--- config.mk ---
export PLATFORM = asap7
export DESIGN_NAME = fb_write_arbiter
export DESIGN_NICKNAME = d
export VERILOG_FILES = /design/src/rtl/fb_write_arbiter.sv
export SDC_FILE = /design/constraint.sdc
export NUM_CORES = 1
export LEC_CHECK = 0
export BUFFER_PORTS_ARGS = -buffer_cell BUFx2_ASAP7_75t_R
export CAP_MARGIN = 30
export CORE_ASPECT_RATIO = 1.1
export CORE_UTILIZATION = 47
export CORNER = BC
export CTS_CLUSTER_DIAMETER = 30
export CTS_CLUSTER_SIZE = 10
export DETAILED_ROUTE_END_ITERATION = 10
export HOLD_SLACK_MARGIN = 12.0
export PLACE_DENSITY = 0.87
export SYNTH_ARGS = -nofsm -noshare
export SYNTH_HDL_FRONTEND = slang
export SYNTH_SLANG_ARGS = --single-unit
export TNS_END_PERCENT = 100
--- constraint.sdc ---
# times in ps, capacitances in fF
create_clock -name clk -period 210 [get_ports clk]
set_input_delay 31.5 -clock clk [delete_from_list [all_inputs] [get_ports clk]]
set_output_delay 31.5 -clock clk [all_outputs]
set_load 10 [all_outputs]
--- src/rtl/fb_write_arbiter.sv ---
// fb_write_arbiter: round-robin framebuffer write arbiter with a full-frame clear engine
module fb_write_arbiter #(
  parameter int H_MAX = 640,
  parameter int V_MAX = 480,
  parameter int BLANK_ONLY = 1
) (
  input  logic        clk,
  input  logic        rst,
  input  logic        blank_n,
  input  logic        req0_valid,
  input  logic [18:0] req0_addr,
  input  logic [23:0] req0_data,
  output logic        req0_ready,
  input  logic        req1_valid,
  input  logic [18:0] req1_addr,
  input  logic [23:0] req1_data,
  output logic        req1_ready,
  input  logic        clr_start,
  input  logic [23:0] clr_color,
  output logic        clr_busy,
  output logic        clr_done,
  output logic        mem_we,
  output logic [18:0] mem_waddr,
  output logic [23:0] mem_wdata
);
  typedef enum logic [1:0] {IDLE, CLEAR, DONE} state_t;
  localparam logic [9:0] H_LAST = 10'(H_MAX - 1);
  localparam logic [8:0] V_LAST = 9'(V_MAX - 1);
  state_t state, state_nx;
  logic win, prio, grant, acc0, acc1, issue, in_idle, h_wrap, last;
  logic [9:0] h;
  logic [8:0] v;
  logic [23:0] color;
  assign win = (BLANK_ONLY == 0) | ~blank_n;
  assign grant = (req0_valid ^ req1_valid) ? req1_valid : prio;
  assign acc0 = req0_ready & req0_valid;
  assign acc1 = req1_ready & req1_valid;
  assign h_wrap = h == H_LAST;
  assign last = h_wrap & (v == V_LAST);
  // state register
  always_ff @(posedge clk)
    state <= !rst ? IDLE : state_nx;
  // next state: a clear runs until its final pixel write, then one DONE cycle
  always_comb
    state_nx = state == IDLE  ? (clr_start ? CLEAR : IDLE) :
               state == CLEAR ? (issue & last ? DONE : CLEAR) : IDLE;
  // outputs: requesters only see ready while idle inside the write window
  always_comb begin
    in_idle = state == IDLE;
    req0_ready = rst & in_idle & win & ~grant;
    req1_ready = rst & in_idle & win & grant;
    issue = (state == CLEAR) & win;
    clr_busy = !in_idle;
    clr_done = state == DONE;
  end
  // clear sweep position and latched fill colour
  always_ff @(posedge clk)
    if (!rst) begin
      h <= '0;
      v <= '0;
      color <= '0;
    end else if (in_idle & clr_start) begin
      h <= '0;
      v <= '0;
      color <= clr_color;
    end else if (issue) begin
      h <= h_wrap ? '0 : h + 10'd1;
      v <= h_wrap ? (v == V_LAST ? '0 : v + 9'd1) : v;
    end
  // round-robin pointer: favour the requester not served by the last accepted transfer
  always_ff @(posedge clk)
    if (!rst) prio <= 1'b0;
    else if (acc0 | acc1) prio <= acc0;
  // registered write port; address and data hold between strobes
  always_ff @(posedge clk)
    if (!rst) begin
      mem_we <= 1'b0;
      mem_waddr <= '0;
      mem_wdata <= '0;
    end else begin
      mem_we <= acc0 | acc1 | issue;
      if (acc0 | acc1) begin
        mem_waddr <= acc1 ? req1_addr : req0_addr;
        mem_wdata <= acc1 ? req1_data : req0_data;
      end else if (issue) begin
        mem_waddr <= {h, v};
        mem_wdata <= color;
      end
    end
endmodule

--- asap7_excerpts/config.mk ---
# Some lines of asap7/config.mk
# A value set with ?= is a default, which the design's own settings replace.
export DONT_USE_CELLS          = *x1p*_ASAP7* *xp*_ASAP7*
export DONT_USE_CELLS          += SDF* ICG*
export MIN_ROUTING_LAYER       ?= M2
export MIN_CLK_ROUTING_LAYER   ?= M4
export MAX_ROUTING_LAYER       ?= M7
--- asap7_excerpts/tech.lef ---
# Some lines of asap7/lef/asap7_tech_1x_201209.lef
LAYER M2
  TYPE ROUTING ;
  DIRECTION HORIZONTAL ;
  WIDTH 0.018 ;
  PITCH 0.045 0.036 ;
END M2
LAYER M3
  TYPE ROUTING ;
  DIRECTION VERTICAL ;
  PITCH 0.036 ;
  WIDTH 0.018 ;
END M3
LAYER M4
  TYPE ROUTING ;
  DIRECTION HORIZONTAL ;
  PITCH 0.048 ;
  WIDTH 0.024 ;
END M4
LAYER M5
  TYPE ROUTING ;
  DIRECTION VERTICAL ;
  PITCH 0.048 ;
  WIDTH 0.024 ;
END M5
LAYER M6
  TYPE ROUTING ;
  DIRECTION HORIZONTAL ;
  PITCH 0.064 ;
  WIDTH 0.032 ;
END M6
LAYER M7
  TYPE ROUTING ;
  DIRECTION VERTICAL ;
  PITCH 0.064 ;
  WIDTH 0.032 ;
  TYPE ROUTING ;
  DIRECTION VERTICAL ;
END M7
# Some lines of asap7/lef/asap7sc7p5t_28_R_1x_220121a.lef
SITE asap7sc7p5t
  CLASS CORE ;
  SIZE 0.054 BY 0.270 ;
END asap7sc7p5t
--- asap7_excerpts/setRC.tcl ---
# Some lines of asap7/setRC.tcl
# Resistance in kohm and capacitance in fF, per um of wire. Final timing uses extracted values instead.
set_layer_rc -layer M2 -resistance 4.62311E-02 -capacitance 1.84542E-01
set_layer_rc -layer M3 -resistance 3.63251E-02 -capacitance 1.53955E-01
set_layer_rc -layer M4 -resistance 2.03083E-02 -capacitance 1.89434E-01
set_layer_rc -layer M5 -resistance 1.93005E-02 -capacitance 1.71593E-01
set_layer_rc -layer M6 -resistance 1.18619E-02 -capacitance 1.76146E-01
set_layer_rc -layer M7 -resistance 1.25311E-02 -capacitance 1.47030E-01
set_wire_rc -signal -resistance 3.23151E-02 -capacitance 1.73323E-01
set_wire_rc -clock -resistance 5.13971E-02 -capacitance 1.44549E-01
--- asap7_excerpts/cells.lib ---
/* An excerpt, not the whole library; the values are those that the flow read. Cells: for some kinds
   of gate, the type with the most instances after synthesis of run 1. It also covers part of the
   worst setup path after synthesis of run 1. Delay tables are given for some arcs of that path, cut
   to the rows and columns near its slews and loads. Where several tables fit an arc's edges, the
   slowest sets its delay; tables that set no delay on this path are left out. Further tables are
   examples, with their first few index points only. All files have the units and conditions of the
   first. Other cells, attributes and tables are omitted. */
/* asap7/lib/NLDM/asap7sc7p5t_AO_RVT_FF_nldm_211120.lib.gz */
library (asap7sc7p5t_AO_RVT_FF_nldm_211120) {
  delay_model : table_lookup;
  capacitive_load_unit (1,ff);
  leakage_power_unit : "1pW";
  time_unit : "1ps";
  voltage_unit : "1V";
  nom_temperature : 0;
  nom_voltage : 0.77;
  operating_conditions (PVT_0P77V_0C) {
    process : 1;
    temperature : 0;
    voltage : 0.77;
  }
  lu_table_template (delay_template_7x7_x1) {
    variable_1 : input_net_transition;
    variable_2 : total_output_net_capacitance;
  }
  cell (AO32x1_ASAP7_75t_R) {
    area : 0.11664;
    pin (Y) {
      direction : output;
      function : "(A1 * A2 * A3) + (B1 * B2)";
      max_capacitance : 46.08;
      timing () {
        related_pin : "A3";
        timing_sense : positive_unate;
        timing_type : combinational;
        when : "(A1 * A2 * B1 * !B2)";
        cell_fall (delay_template_7x7_x1) {
          index_1 ("20, 40, 80");
          index_2 ("0.72, 1.44");
          values ( \
            "25.3954, 27.8719", \
            "29.5732, 32.0633", \
            "36.1742, 38.8419" \
          );
        }
      }
    }
    pin (A1) {
      direction : input;
      capacitance : 0.555933;
      rise_capacitance : 0.551033;
      fall_capacitance : 0.555933;
    }
    pin (A2) {
      direction : input;
      capacitance : 0.469737;
      rise_capacitance : 0.469737;
      fall_capacitance : 0.466388;
    }
    pin (A3) {
      direction : input;
      capacitance : 0.517448;
      rise_capacitance : 0.517448;
      fall_capacitance : 0.513832;
    }
    pin (B1) {
      direction : input;
      capacitance : 0.485909;
      rise_capacitance : 0.485159;
      fall_capacitance : 0.485909;
    }
    pin (B2) {
      direction : input;
      capacitance : 0.443089;
      rise_capacitance : 0.443089;
      fall_capacitance : 0.437955;
    }
  }
}
/* asap7/lib/NLDM/asap7sc7p5t_INVBUF_RVT_FF_nldm_220122.lib.gz */
library (asap7sc7p5t_INVBUF_RVT_FF_nldm_211120) {
  lu_table_template (delay_template_7x7_x1) {
    variable_1 : input_net_transition;
    variable_2 : total_output_net_capacitance;
  }
  cell (BUFx2_ASAP7_75t_R) {
    area : 0.0729;
    pin (Y) {
      direction : output;
      function : "A";
      max_capacitance : 92.16;
      timing () {
        related_pin : "A";
        timing_sense : positive_unate;
        timing_type : combinational;
        cell_fall (delay_template_7x7_x1) {
          index_1 ("10, 20, 40, 80");
          index_2 ("11.52, 23.04");
          values ( \
            "27.9712, 41.4448", \
            "31.066, 44.5322", \
            "36.1697, 49.6531", \
            "43.2757, 56.7233" \
          );
        }
      }
    }
    pin (A) {
      direction : input;
      capacitance : 0.577042;
      rise_capacitance : 0.577042;
      fall_capacitance : 0.576706;
    }
  }
  cell (INVx1_ASAP7_75t_R) {
    area : 0.04374;
    leakage_power () {
      value : 32.6162;
    }
    pin (Y) {
      direction : output;
      function : "!A";
      max_capacitance : 46.08;
      timing () {
        related_pin : "A";
        timing_sense : negative_unate;
        timing_type : combinational;
        cell_rise (delay_template_7x7_x1) {
          index_1 ("10, 20");
          index_2 ("5.76, 11.52");
          values ( \
            "20.1878, 35.2695", \
            "23.6779, 38.7117" \
          );
        }
      }
    }
    pin (A) {
      direction : input;
      capacitance : 0.683716;
      rise_capacitance : 0.683678;
      fall_capacitance : 0.683716;
    }
  }
}
/* asap7/lib/NLDM/asap7sc7p5t_OA_RVT_FF_nldm_211120.lib.gz */
library (asap7sc7p5t_OA_RVT_FF_nldm_211120) {
  lu_table_template (delay_template_7x7_x1) {
    variable_1 : input_net_transition;
    variable_2 : total_output_net_capacitance;
  }
  power_lut_template (power_template_7x7_x1) {
    variable_1 : input_transition_time;
    variable_2 : total_output_net_capacitance;
  }
  cell (OA211x2_ASAP7_75t_R) {
    area : 0.11664;
    leakage_power () {
      value : 109.87;
    }
    pin (Y) {
      direction : output;
      function : "(A1 * B * C) + (A2 * B * C)";
      max_capacitance : 92.16;
      timing () {
        related_pin : "A1";
        timing_sense : positive_unate;
        timing_type : combinational;
        cell_fall (delay_template_7x7_x1) {
          index_1 ("5, 10");
          index_2 ("1.44, 2.88, 5.76");
          values ( \
            "22.3442, 25.1284, 29.6738", \
            "23.382, 26.1797, 30.7215" \
          );
        }
      }
      internal_power () {
        related_pin : "C";
        when : "(!A1 * A2 * B)";
        rise_power (power_template_7x7_x1) {
          index_1 ("5, 10, 20");
          index_2 ("1.44, 2.88");
          values ( \
            "0.241871, 0.248194", \
            "0.239628, 0.245737", \
            "0.236844, 0.242005" \
          );
        }
      }
    }
    pin (A1) {
      direction : input;
      capacitance : 0.541166;
      rise_capacitance : 0.536639;
      fall_capacitance : 0.541166;
    }
    pin (A2) {
      direction : input;
      capacitance : 0.570419;
      rise_capacitance : 0.570067;
      fall_capacitance : 0.570419;
    }
    pin (B) {
      direction : input;
      capacitance : 0.437017;
      rise_capacitance : 0.437017;
      fall_capacitance : 0.430291;
    }
    pin (C) {
      direction : input;
      capacitance : 0.447261;
      rise_capacitance : 0.447261;
      fall_capacitance : 0.439142;
    }
  }
}
/* asap7/lib/NLDM/asap7sc7p5t_SIMPLE_RVT_FF_nldm_211120.lib.gz */
library (asap7sc7p5t_SIMPLE_RVT_FF_nldm_250407) {
  lu_table_template (delay_template_7x7) {
    variable_1 : input_net_transition;
    variable_2 : total_output_net_capacitance;
  }
  cell (AND2x2_ASAP7_75t_R) {
    area : 0.08748;
    pin (Y) {
      direction : output;
      function : "(A * B)";
      max_capacitance : 92.16;
      timing () {
        related_pin : "A";
        timing_sense : positive_unate;
        timing_type : combinational;
        cell_fall (delay_template_7x7) {
          index_1 ("10, 20, 40");
          index_2 ("2.88, 5.76");
          values ( \
            "18.7461, 22.5859", \
            "22.0731, 25.917", \
            "27.4386, 31.3662" \
          );
        }
      }
    }
    pin (A) {
      direction : input;
      capacitance : 0.565527;
      rise_capacitance : 0.565527;
      fall_capacitance : 0.554236;
    }
    pin (B) {
      direction : input;
      capacitance : 0.577011;
      rise_capacitance : 0.576139;
      fall_capacitance : 0.577011;
    }
  }
  cell (NOR2x1_ASAP7_75t_R) {
    area : 0.08748;
    pin (Y) {
      direction : output;
      function : "(!A * !B)";
      max_capacitance : 46.08;
      timing () {
        related_pin : "A";
        timing_sense : negative_unate;
        timing_type : combinational;
        cell_fall (delay_template_7x7) {
          index_1 ("10, 20");
          index_2 ("1.44, 2.88, 5.76");
          values ( \
            "10.2766, 13.7406, 20.5226", \
            "13.0528, 16.8839, 23.7075" \
          );
        }
      }
    }
    pin (A) {
      direction : input;
      capacitance : 1.08944;
      rise_capacitance : 1.05275;
      fall_capacitance : 1.08944;
    }
    pin (B) {
      direction : input;
      capacitance : 1.10419;
      rise_capacitance : 1.10419;
      fall_capacitance : 1.10223;
    }
  }
  cell (OR3x1_ASAP7_75t_R) {
    area : 0.08748;
    pin (Y) {
      direction : output;
      function : "(A) + (B) + (C)";
      max_capacitance : 46.08;
      timing () {
        related_pin : "C";
        timing_sense : positive_unate;
        timing_type : combinational;
        cell_rise (delay_template_7x7) {
          index_1 ("20, 40, 80");
          index_2 ("1.44, 2.88");
          values ( \
            "16.8763, 20.8382", \
            "19.9272, 23.8788", \
            "23.808, 27.7813" \
          );
        }
      }
    }
    pin (A) {
      direction : input;
      capacitance : 0.653695;
      rise_capacitance : 0.653695;
      fall_capacitance : 0.652467;
    }
    pin (B) {
      direction : input;
      capacitance : 0.613187;
      rise_capacitance : 0.60146;
      fall_capacitance : 0.613187;
    }
    pin (C) {
      direction : input;
      capacitance : 0.646268;
      rise_capacitance : 0.633163;
      fall_capacitance : 0.646268;
    }
  }
}
/* asap7/lib/NLDM/asap7sc7p5t_SEQ_RVT_FF_nldm_220123.lib */
library (asap7sc7p5t_SEQ_RVT_FF_nldm_220123) {
  power_lut_template (passive_power_template_7x1) {
    variable_1 : input_transition_time;
  }
  cell (DFFHQNx1_ASAP7_75t_R) {
    area : 0.2916;
    leakage_power () {
      value : 150.698;
    }
    pin (QN) {
      direction : output;
      function : "IQN";
      max_capacitance : 46.08;
    }
    pin (CLK) {
      direction : input;
      capacitance : 0.52201;
      rise_capacitance : 0.517449;
      fall_capacitance : 0.52201;
      internal_power () {
        when : "(!D * !QN)";
        fall_power (passive_power_template_7x1) {
          index_1 ("5, 10");
          values ( \
            "0.729938, 0.724046" \
          );
        }
      }
    }
    pin (D) {
      direction : input;
      capacitance : 0.62135;
      rise_capacitance : 0.62135;
      fall_capacitance : 0.619256;
    }
    ff (IQN,IQNN) {
      clocked_on : "CLK";
      next_state : "!D";
    }
  }
}
* Cells and area after synthesis of run 1, for the excerpt's cell types
Cells by type:
- DFFHQNx1 | count 90, area of all instances 26.244 sq um
- OA211x2 | count 66, area of all instances 7.698 sq um
- INVx1 | count 59, area of all instances 2.581 sq um
- OR3x1 | count 50, area of all instances 4.374 sq um
- BUFx2 | count 48, area of all instances 3.499 sq um
- AO32x1 | count 43, area of all instances 5.016 sq um
- AND2x2 | count 10, area of all instances 0.875 sq um
- NOR2x1 | count 5, area of all instances 0.437 sq um
- other types (17) | count 143, area of all instances 14.915 sq um
- total | count 514, area of all instances 65.639 sq um

* Worst setup path after synthesis of run 1, arc by arc
No wires, ideal clock.
Launch: path kind reg2reg, clock arrival at the launching flip-flop 0.0 ps
Arcs:
- DFFHQNx1 | timing arc CLK -> QN, edge in and out rise -> fall, input transition 0.0 ps, load 3.71 fF, arc delay 42.6 ps
- AND2x2 | timing arc A -> Y, edge in and out fall -> fall, input transition 28.6 ps, load 3.03 fF, arc delay 24.6 ps
- INVx1 | timing arc A -> Y, edge in and out fall -> rise, input transition 11.5 ps, load 10.63 fF, arc delay 33.5 ps
- OR3x1 | timing arc C -> Y, edge in and out rise -> rise, input transition 64.6 ps, load 1.65 fF, arc delay 22.9 ps
- NOR2x1 | timing arc A -> Y, edge in and out rise -> fall, input transition 13.1 ps, load 4.36 fF, arc delay 18.2 ps
- BUFx2 | timing arc A -> Y, edge in and out fall -> fall, input transition 26.4 ps, load 14.98 fF, arc delay 36.7 ps
- AO32x1 | timing arc A3 -> Y, edge in and out fall -> fall, input transition 39.8 ps, load 0.54 fF, arc delay 28.9 ps
- OA211x2 | timing arc A1 -> Y, edge in and out fall -> fall, input transition 8.3 ps, load 0.62 fF, arc delay 21.4 ps
End of the path: arrival 228.9 ps, data required time 199.9 ps, slack -29.0 ps

==> metrics.log, run 1 <==
[metrics] status: finished, violations left
[metrics] violations in the final reports: negative setup slack
[metrics] fraction of post-synthesis cell area in the top cell type by area: between 30% and 40%
[metrics] final RePlAce weighted congestion: about 0.53
[metrics] number of cells after detailed placement: approximately 760
[metrics] pin count of the biggest net entering global routing: 56
[metrics] max-slew violations: 0
[metrics] async set-reset flop share out of synthesis: 0%
[metrics] clock buffer count from CTS: 9
[metrics] number of detailed-route iterations in the first pass: 4
[metrics] CP max-delay cell: DFFHQNx1
[metrics] worst hold stages: 3
[metrics] cells on worst reg2reg path: 7
[metrics] upper clock frequency limit: approximately 4600 MHz
[metrics] final setup margin: -6.41 ps
[metrics] remaining global-route overflow: 0
[metrics] quantity of I/O buffers inserted on ports: 163
[metrics] worst-case hold path end point: mem_wdata[17]
[metrics] transition time at the pin with the least slew margin: between 80 and 90 ps
[metrics] # DRC: 0
[metrics] RSZ-0062 raised after global routing: yes
[metrics] max cap viols: 0
[metrics] count of fill cells added during filler insertion: approximately 640
[metrics] crit path capture type: primary output
[metrics] hold crit path type: in -> reg
[metrics] most instantiated library cell after synthesis: DFFHQNx1
[metrics] Total Neg Setup Slack: -11.6 ps
[metrics] library cell used as clock root buffer: BUFx4
[metrics] Period minus WS final: ~220 ps
[metrics] number of clock sinks: 90
[metrics] CTS tree: built
[metrics] Syn Nets: between 600 and 700
[metrics] routed length on M2: just under 600 µm
[metrics] number of warning messages in the yosys log: 1
[metrics] net count reported at finish: about 850
[metrics] level count of the clock H-tree: 3
[metrics] critical register-to-register path endpoint: v[8]
[metrics] pwr/cell area: between 15,000 and 20,000 mW/mm²
[metrics] Vias/cell: roughly 7.2
[metrics] most instantiated flip-flop cell in the synthesis netlist: DFFHQNx1
[metrics] buffer levels on the longest clock path: 2
[metrics] FP Rows: 45
[metrics] synthesized area divided by synthesized cell count: roughly 0.13 µm²
[metrics] count of nets left with antenna violations after detail routing: 0
[metrics] Die Outline Area: 191 µm²
[metrics] iteration-0 DRC count of the detailed router: ~150
[metrics] amount of wire on M4 after detailed routing: a little over 200 µm
[metrics] post-layout total power: ~1.6 mW
[metrics] sequential element share of the synthesized area: 40.0%
[metrics] endpoints failing hold: 0
[metrics] worst vdd rail ir drop: between 10 and 15 mV
[metrics] number of register bits inferred by synthesis: 90
[metrics] horizontal extent of the die: around 13 µm
[metrics] top cells by count, synth: DFFHQNx1, OA211x2, INVx1
[metrics] r2r setup slk: approximately 5.6 ps
[metrics] final setup skew: between 3 and 4 ps
[metrics] netlist area before placement: 65.6 µm²
[metrics] nature of the critical path startpoint: register
[metrics] GRT Resource Usage Total: a little over a tenth
[metrics] I/O pins: roughly 160
[metrics] initial core utilization: about half
[metrics] synthesis-to-layout area growth: 32.5%
[metrics] detailed-routed wire length on M3: about 860 µm
[metrics] delay contributed by the slowest stage of the critical path: 44 ps
[metrics] wire per inst: 2.10 µm
[metrics] Mapped Cells: approximately 500
[metrics] leakage power total: around 59 nW
[metrics] launch point of the worst reg-to-reg path: state[1]
[metrics] library cells used by synthesis: 25
[metrics] leading cell types by total area after synthesis: DFFHQNx1, OA211x2, AOI21x1
[metrics] kind of critical path: reg -> out
[metrics] setup-violating endpoint count in the final report: 2
[metrics] cell breakdown of the critical path: AND2x4 -> AND3x1 -> AND2x2 -> BUFx6f
[metrics] area leader, netlist: DFFHQNx1
[metrics] post-route clock period utilization: 103%
[metrics] maximum fanout encountered on the critical timing path: 7
[metrics] post-detail-place hpwl: roughly 1200 µm
[metrics] first-pass GRT wire length: roughly 2700 µm
[metrics] critical hold path startpoint: req0_data[17]
[metrics] worst max-slew margin expressed relative to the limit: between 70% and 80%
[metrics] clock network latency to the later pin of the worst-skew pair: around 49 ps
[metrics] Std-Cell Core Area: ~140 µm²
[metrics] via count: just under 6,000
[metrics] Worst-path clk slew: approximately 21 ps
[metrics] Final Non-Filler Cells: approximately 830
[metrics] vertical die dimension: 14.4 µm
[metrics] Crit path arrival time: 185 ps
[metrics] required time at the endpoint of the critical path: around 180 ps
[metrics] via count of the first global-routing pass: about 5,600
[metrics] fraction of final layout cells sized beyond drive strength 1: approximately half
[metrics] routed wire length: between 1500 and 2000 µm
[metrics] Diodes inserted: 0
## per-stage QoR
stage / setup WS, ps / utilization (%) / hold slack (ps) / area, µm²
finish: -6.41 / 63.7 / 14.1 / 87.0
global route: -11.6 / 63.7 / 12.0 / 87.0
CTS: -4.96 / 62.5 / 12.3 / 85.2
detailed placement: 7.03 / 59.0 / 46.0 / 80.6
global placement: 8.23 / 59.0 / 44.7 / 80.6
floorplan: -13.0 / - / 42.6 / 65.7
## worst max-delay path by stage
stage / startpoint / to / slack [ps] / depth (start not counted)
after detailed placement: state[1] / mem_wdata[17] / 7 / 7
after floorplan: h[1] / v[8] / -13 / 7
after global placement: h[3] / v[8] / 8 / 6
after CTS: state[0] / req1_ready / -5 / 6
final: state[0] / req0_ready / -6 / 4
after global routing: state[0] / req1_ready / -12 / 6
## registers in the layout, summed over array words and instances (netlist names)
| name | flops |
|---|---|
| h | 10 |
| mem_wdata | 24 |
| v | 9 |
| color | 24 |
| mem_waddr | 19 |
| mem_we | 1 |
| state | 2 |
| prio | 1 |
## cell usage in the layout (no fill, tap or decap), types with 7 or more instances in the layout
cell type | netlist | final
AOI21x1 | 46 | 46
OAI21x1 | 7 | 7
OA211x2 | 66 | 66
OA21x2 | 7 | 8
OR4x1 | 9 | 9
DFFHQNx1 | 90 | 90
BUFx6f | 2 | 11
OR3x1 | 50 | 50
AND3x1 | 16 | 15
NAND2x1 | 37 | 37
BUFx3 | 0 | 38
AO32x1 | 43 | 43
BUFx4 | 0 | 9
INVx1 | 59 | 58
AND2x2 | 10 | 9
BUFx2 | 48 | 213
## critical path: cells and delay by family (launching register included)
kind                   cells  cell delay (ps)
buffers and inverters      1               17
DFF                        1               44
and+or+nand+nor            3               74
## layer usage
metal,vias to the layer above,GRT usage (%),share of wire [%]
M7,-,0,0
M6,0,0,0
M5,0,4.28,5.4
M4,101,2.83,12
M3,479,22.0,49
M2,3081,23.6,33
M1,2309,-,-
## power breakdown
group          leakage [nW]  total [mW]  internal (mW)  switching [mW]
registers              14.6       0.728          0.704          0.0236
clock network          1.27       0.392          0.177           0.215
logic                  43.3       0.457          0.205           0.252
## what timing repair did
action | in CTS | in global routing
gates cloned | 1 | 1
setup buffers | 6 | 1
resized for setup | 9 | 1
hold buffers | 30 | 21
pin swaps | 3 | 3
setup endpoints to repair | 2 | 21
endpoints found under the hold margin | 27 | 21
## kinds of logic after synthesis
kind of cell    after synthesis  synth area share [%]
compound gates              175                  30.8
xor+xnor                      3                 0.733
fa+ha+maj                     1                 0.200
buf+inv                     109                  9.71
flops                        90                  40.0
simple gates                136                  18.6
## area by class of cell
| cell class | count | area, µm² | area share (%) |
|---|---|---|---|
| timing repair buffer | 262 | 20.6 | 23.7 |
| clock buffer | 14 | 1.57 | 1.81 |
| sequential | 90 | 26.2 | 30.2 |
| clock inverter | 1 | 0.0729 | 0.0838 |
| tap | 90 | 2.62 | 3.02 |
| inverter | 59 | 2.61 | 3.00 |
| multi-input combinational | 316 | 33.2 | 38.2 |
Note: power is estimated with default switching activity, not from simulation.
==> inputs of run 2 (changes only) <==
--- a/config.mk
+++ b/config.mk
@@ -15,6 +15,7 @@
 export DETAILED_ROUTE_END_ITERATION = 10
 export HOLD_SLACK_MARGIN = 12.0
 export PLACE_DENSITY = 0.87
+export RECOVER_POWER = 100
 export SYNTH_ARGS = -nofsm -noshare
 export SYNTH_HDL_FRONTEND = slang
 export SYNTH_SLANG_ARGS = --single-unit
==> metrics.log, run 2 (synthesis results as in run 1) <==
[metrics] violations in the final reports: negative setup slack
[metrics] setup-violating endpoint count in the final report: 10
[metrics] maximum fanout encountered on the critical timing path: 7
[metrics] amount of wire on M4 after detailed routing: 205 µm
[metrics] post-detail-place hpwl: 1230 µm
[metrics] hold crit path type: in -> reg
[metrics] max cap viols: 0
[metrics] count of fill cells added during filler insertion: ~650
[metrics] status: finished, violations left
[metrics] vertical die dimension: ~14 µm
[metrics] sequential group share of total power: a little under half
[metrics] horizontal extent of the die: 13.3 µm
[metrics] quantity of I/O buffers inserted on ports: 163
[metrics] crit path capture type: primary output
[metrics] biggest regs: color (24), mem_wdata (24), mem_waddr (19)
[metrics] internal power: about 1.1 mW
[metrics] kind of critical path: reg -> out
[metrics] first-pass GRT wire length: about 2700 µm
[metrics] upper clock frequency limit: between 4000 and 5000 MHz
[metrics] Gate power share: between 20% and 30%
[metrics] final setup margin: -6.16 ps
[metrics] nature of the critical path startpoint: register
[metrics] leading cell type in the layout, fill and taps excluded: BUFx2
[metrics] NetSw: approximately 0.49 mW
[metrics] area occupied by multi-input gates: about 33 µm²
[metrics] detailed-routed wire length on M3: 867 µm
[metrics] wire per inst: ~2.1 µm
[metrics] Std-Cell Core Area: about 140 µm²
[metrics] pwr/cell area: ~18,000 mW/mm²
[metrics] pin count of the biggest net entering global routing: 56
[metrics] worst vdd rail ir drop: around 13 mV
[metrics] required time at the endpoint of the critical path: between 150 and 200 ps
[metrics] max-slew violations: 0
[metrics] leakage power total: 58.5 nW
[metrics] GRT Resource Usage Total: between 10% and 20%
[metrics] via count of the first global-routing pass: around 5,600
[metrics] final setup skew: ~3.2 ps
[metrics] clock network latency to the later pin of the worst-skew pair: a little under 50 ps
[metrics] Vias/cell: around 7.2
[metrics] # DRC: 0
[metrics] buffer levels on the longest clock path: 2
[metrics] Die Outline Area: between 150 and 200 µm²
[metrics] RSZ-0062 raised after global routing: yes
[metrics] commonest cells after routing, fill and taps aside: BUFx2, DFFHQNx1, OA211x2, INVx1, OR3x1
[metrics] worst max-slew margin expressed relative to the limit: about three fifths
[metrics] number of detailed-route iterations in the first pass: 4
[metrics] Crit path arrival time: between 150 and 200 ps
[metrics] final RePlAce weighted congestion: approximately 0.53
[metrics] Worst-path clk slew: between 20 and 25 ps
[metrics] FP Rows: between 40 and 50
[metrics] net count reported at finish: ~850
[metrics] remaining global-route overflow: 0
[metrics] iteration-0 DRC count of the detailed router: roughly 120
[metrics] library cell used as clock root buffer: BUFx4
[metrics] storage element area: between 20 and 30 µm²
[metrics] routed wire length: ~1800 µm
[metrics] initial core utilization: about half
[metrics] top routing layer in use: M5
[metrics] fraction of final layout cells sized beyond drive strength 1: approximately half
[metrics] Setup Slack @ Placement: approximately 7 ps
[metrics] CTS tree: built
[metrics] synthesis-to-layout area growth: 32.0%
[metrics] cells on worst reg2reg path: 7
[metrics] Total Neg Setup Slack: -20.4 ps
[metrics] number of clock sinks: 90
[metrics] endpoints failing hold: 0
[metrics] post-route clock period utilization: 103%
[metrics] level count of the clock H-tree: 3
[metrics] part of the power in the clock network: 24.8%
[metrics] Period minus WS final: 216 ps
[metrics] via count: about 6,000
[metrics] routed length on M2: 589 µm
[metrics] worst hold stages: 3
[metrics] clock buffer count from CTS: 9
[metrics] Diodes inserted: 0
[metrics] switching power as a share of total power: 31.0%
[metrics] I/O pins: around 160
[metrics] count of nets left with antenna violations after detail routing: 0
[metrics] transition time at the pin with the least slew margin: 123 ps
## run 2: cell types whose count changed in the layout (fill, tap and decap cells not counted)
cell	delta
BUFx2	+6
BUFx3	-2
BUFx6f	-4
## run 2: worst max-delay path, stage by stage, from the launching register on
cell,delay [ps]
DFFHQNx1,44
AND2x4,18
AND3x1,35
AND2x2,21
BUFx6f,17
## run 2: area by class of cell
class                   instances  area share (%)
inverters                      59            3.01
flip-flops and latches         90            30.3
multi-input cells             316            38.3
well taps                      90            3.03
clock buffers                  14            1.82
repair buffers                262            23.5
clock inverters                 1          0.0841
## run 2: what timing repair did
action | 4_1_cts | 5_1_grt
endpoints found under the hold margin | 27 | 21
hold buffers | 30 | 21
endpoints found under the setup margin | 2 | 21
gates cloned | 1 | 1
pin swaps | 3 | 3
resized for setup | 9 | 1
setup buffers | 6 | 1
## run 2: metrics by stage
| stage | instances | util [%] | power, mW | hold slack [ps] | cell area, µm² |
|---|---|---|---|---|---|
| floorplan | 514 | - | 1.07 | 42.6 | 65.7 |
| global placement | 758 | 59.0 | 1.17 | 44.7 | 80.6 |
| detailed placement | 758 | 59.0 | 1.18 | 46.0 | 80.6 |
| CTS | 809 | 62.5 | 1.57 | 12.3 | 85.2 |
| global route | 832 | 63.5 | 1.61 | 12.0 | 86.6 |
| finish | 832 | 63.5 | 1.58 | 14.2 | 86.6 |
## run 2: worst paths after layout
| check | start | to | slack, ps |
|---|---|---|---|
| max | state[0] | req0_ready | -6 |
| min | clr_color[16] | color[16] | 14 |
| max reg2reg | state[1] | v[7] | -3 |
| min reg2reg | v[4] | v[4] | 52 |
## run 2: routing by layer
metal	vias up	GRT usage, %
M1	2309	-
M2	3129	23.6
M3	491	22.0
M4	93	2.83
M5	0	4.28
M6	0	0
M7	-	0
## run 2: power groups by stage
stage	sequential (mW)	clock, mW	combinational (mW)
floorplan	0.751	0	0.321
global placement	0.752	0	0.422
detailed placement	0.752	0	0.426
CTS	0.729	0.393	0.446
global route	0.730	0.411	0.472
finish	0.728	0.391	0.457
==> inputs of run 3 (changes only) <==
--- a/config.mk
+++ b/config.mk
@@ -7,8 +7,10 @@
 export LEC_CHECK = 0
 export BUFFER_PORTS_ARGS = -buffer_cell BUFx2_ASAP7_75t_R
 export CAP_MARGIN = 30
+export CELL_PAD_IN_SITES_DETAIL_PLACEMENT = 1
+export CELL_PAD_IN_SITES_GLOBAL_PLACEMENT = 2
 export CORE_ASPECT_RATIO = 1.1
-export CORE_UTILIZATION = 47
+export CORE_UTILIZATION = 29
 export CORNER = BC
 export CTS_CLUSTER_DIAMETER = 30
 export CTS_CLUSTER_SIZE = 10
==> metrics.log, run 3 (synthesis results as in run 1) <==
[metrics] commonest cells after routing, fill and taps aside: BUFx2, DFFHQNx1, OA211x2, INVx1, OR3x1
[metrics] layer carrying the most global-route usage: M2
[metrics] part of the power in the clock network: between 20% and 30%
[metrics] I/O pins: approximately 160
[metrics] library cell used as clock root buffer: BUFx4
[metrics] Vias/cell: 6.86
[metrics] post-route clock period utilization: 105%
[metrics] cell breakdown of the critical path: AND2x4 -> INVx2 -> OR3x1 -> NOR2x1 -> BUFx6f -> BUFx12f
[metrics] sequential group share of total power: between 40% and 50%
[metrics] buffer levels on the longest clock path: 2
[metrics] biggest regs: color (24), mem_wdata (24), mem_waddr (19)
[metrics] FP Rows: slightly below 60
[metrics] CP max-delay cell: DFFHQNx1
[metrics] wire per inst: between 2 and 2.5 µm
[metrics] CTS tree: built
[metrics] level count of the clock H-tree: 3
[metrics] net count reported at finish: a little under 900
[metrics] number of detailed-route iterations in the first pass: 4
[metrics] status: finished, violations left
[metrics] upper clock frequency limit: 4530 MHz
[metrics] M4 Track Usage GR: between 2 and 2.5%
[metrics] fraction of final layout cells sized beyond drive strength 1: 52.3%
[metrics] Total Neg Setup Slack: -15.6 ps
[metrics] worst max-slew margin expressed relative to the limit: between 50% and 60%
[metrics] transition time at the pin with the least slew margin: 136 ps
[metrics] horizontal extent of the die: 16.3 µm
[metrics] remaining global-route overflow: 0
[metrics] post-layout total power: 1.69 mW
[metrics] NetSw: between 0.5 and 0.6 mW
[metrics] Period minus WS final: 221 ps
[metrics] first-pass GRT wire length: slightly below 3000 µm
[metrics] switching power as a share of total power: 31.0%
[metrics] via count: about 6,100
[metrics] initial core utilization: 29.3%
[metrics] cells on worst reg2reg path: 6
[metrics] worst hold stages: 3
[metrics] nature of the critical path startpoint: register
[metrics] pwr/cell area: around 19,000 mW/mm²
[metrics] setup-violating endpoint count in the final report: 7
[metrics] kind of critical path: reg -> out
[metrics] Worst-path clk slew: between 20 and 25 ps
[metrics] hold crit path type: in -> reg
[metrics] violations in the final reports: negative setup slack
[metrics] count of nets left with antenna violations after detail routing: 0
[metrics] via count of the first global-routing pass: 6,013
[metrics] leading cell type in the layout, fill and taps excluded: BUFx2
[metrics] final setup margin: -10.7 ps
[metrics] Crit path arrival time: about 190 ps
[metrics] grt M2 use: 16.7%
[metrics] leakage power total: approximately 60 nW
[metrics] synthesis-to-layout area growth: 37.6%
[metrics] required time at the endpoint of the critical path: 179 ps
[metrics] maximum fanout encountered on the critical timing path: 4
[metrics] GRT Resource Usage Total: just under 8%
[metrics] number of clock sinks: 90
[metrics] routed wire length: a little under 2000 µm
[metrics] # DRC: 0
[metrics] iteration-0 DRC count of the detailed router: 142
[metrics] Die Outline Area: 291 µm²
[metrics] crit path capture type: primary output
[metrics] internal power: between 1 and 1.5 mW
[metrics] vertical die dimension: between 15 and 20 µm
[metrics] Std-Cell Core Area: between 200 and 250 µm²
[metrics] pin count of the biggest net entering global routing: 66
[metrics] max-slew violations: 0
[metrics] endpoints failing hold: 0
[metrics] max cap viols: 0
[metrics] Setup Slack @ Placement: 6.63 ps
[metrics] delay contributed by the slowest stage of the critical path: between 40 and 50 ps
[metrics] number of cells after detailed placement: between 700 and 800
[metrics] global routing usage on M3: roughly 16%
[metrics] RSZ-0062 raised after global routing: yes
[metrics] Diodes inserted: 0
[metrics] fraction of the core area covered by cells at the end of the flow: 40.3%
[metrics] final setup skew: about 3.6 ps
[metrics] Final Non-Filler Cells: a little under 900
[metrics] clock network latency to the later pin of the worst-skew pair: 50 ps
[metrics] post-detail-place hpwl: 1390 µm
[metrics] worst vdd rail ir drop: ~5.3 mV
[metrics] clock buffer count from CTS: 9
[metrics] quantity of I/O buffers inserted on ports: between 150 and 200
[metrics] final RePlAce weighted congestion: approximately 0.55
[metrics] Gate power share: 27.7%
[run 3: worst max-delay path: cells and delay by family (launching register included)]
kind	cells	cell delay [ps]
AND/OR/NAND/NOR	3	56
flip-flops	1	44
buffers and inverters	3	36
[run 3: metal layers]
metal | wire length [µm] | vias to the layer above
M2 | 708 | 3296
M4 | 163 | 110
M3 | 946 | 342
M5 | 110 | 0
M7 | 0 | -
M1 | - | 2374
M6 | 0 | 0
[run 3: final timing paths]
| path | start | end | slack [ps] |
|---|---|---|---|
| setup / recovery | state[1] | req1_ready | -11 |
| hold / removal | req0_data[8] | mem_wdata[8] | 14 |
| setup reg to reg | h[3] | v[7] | -1 |
| hold reg to reg | v[4] | v[4] | 51 |
[run 3: layout make-up]
class                           instances  area, µm²
Clock buffer                           13       1.94
Sequential cell                        90       26.2
Fill cell                            1444        134
Timing Repair Buffer                  296       22.8
Multi-Input combinational cell        315       33.1
Inverter                               59       2.60
Clock inverter                          3      0.292
Tap cell                              116       3.38
[run 3: power groups by stage]
stage               Clock (mW)  Sequential (mW)  Combinational (mW)
finish                   0.498            0.727               0.469
global route             0.522            0.729               0.487
CTS                      0.500            0.728               0.473
detailed placement           0            0.753               0.432
global placement             0            0.752               0.428
floorplan                    0            0.751               0.321
[run 3: stage by stage]
| stage | area, µm² | hold slack [ps] |
|---|---|---|
| floorplan | 65.7 | 42.6 |
| global route | 90.3 | 12.1 |
| detailed placement | 81.5 | 51.3 |
| finish | 90.3 | 13.9 |
| CTS | 90.7 | 12.0 |
| global placement | 81.5 | 50.6 |
[run 3: timing repair]
action,4_1_cts,5_1_grt
resized for setup,8,3
setup buffers,5,0
hold buffers,85,2
pin swaps,3,2
endpoints found under the setup margin,2,9
hold endpoints to repair,59,2
cloned,1,0
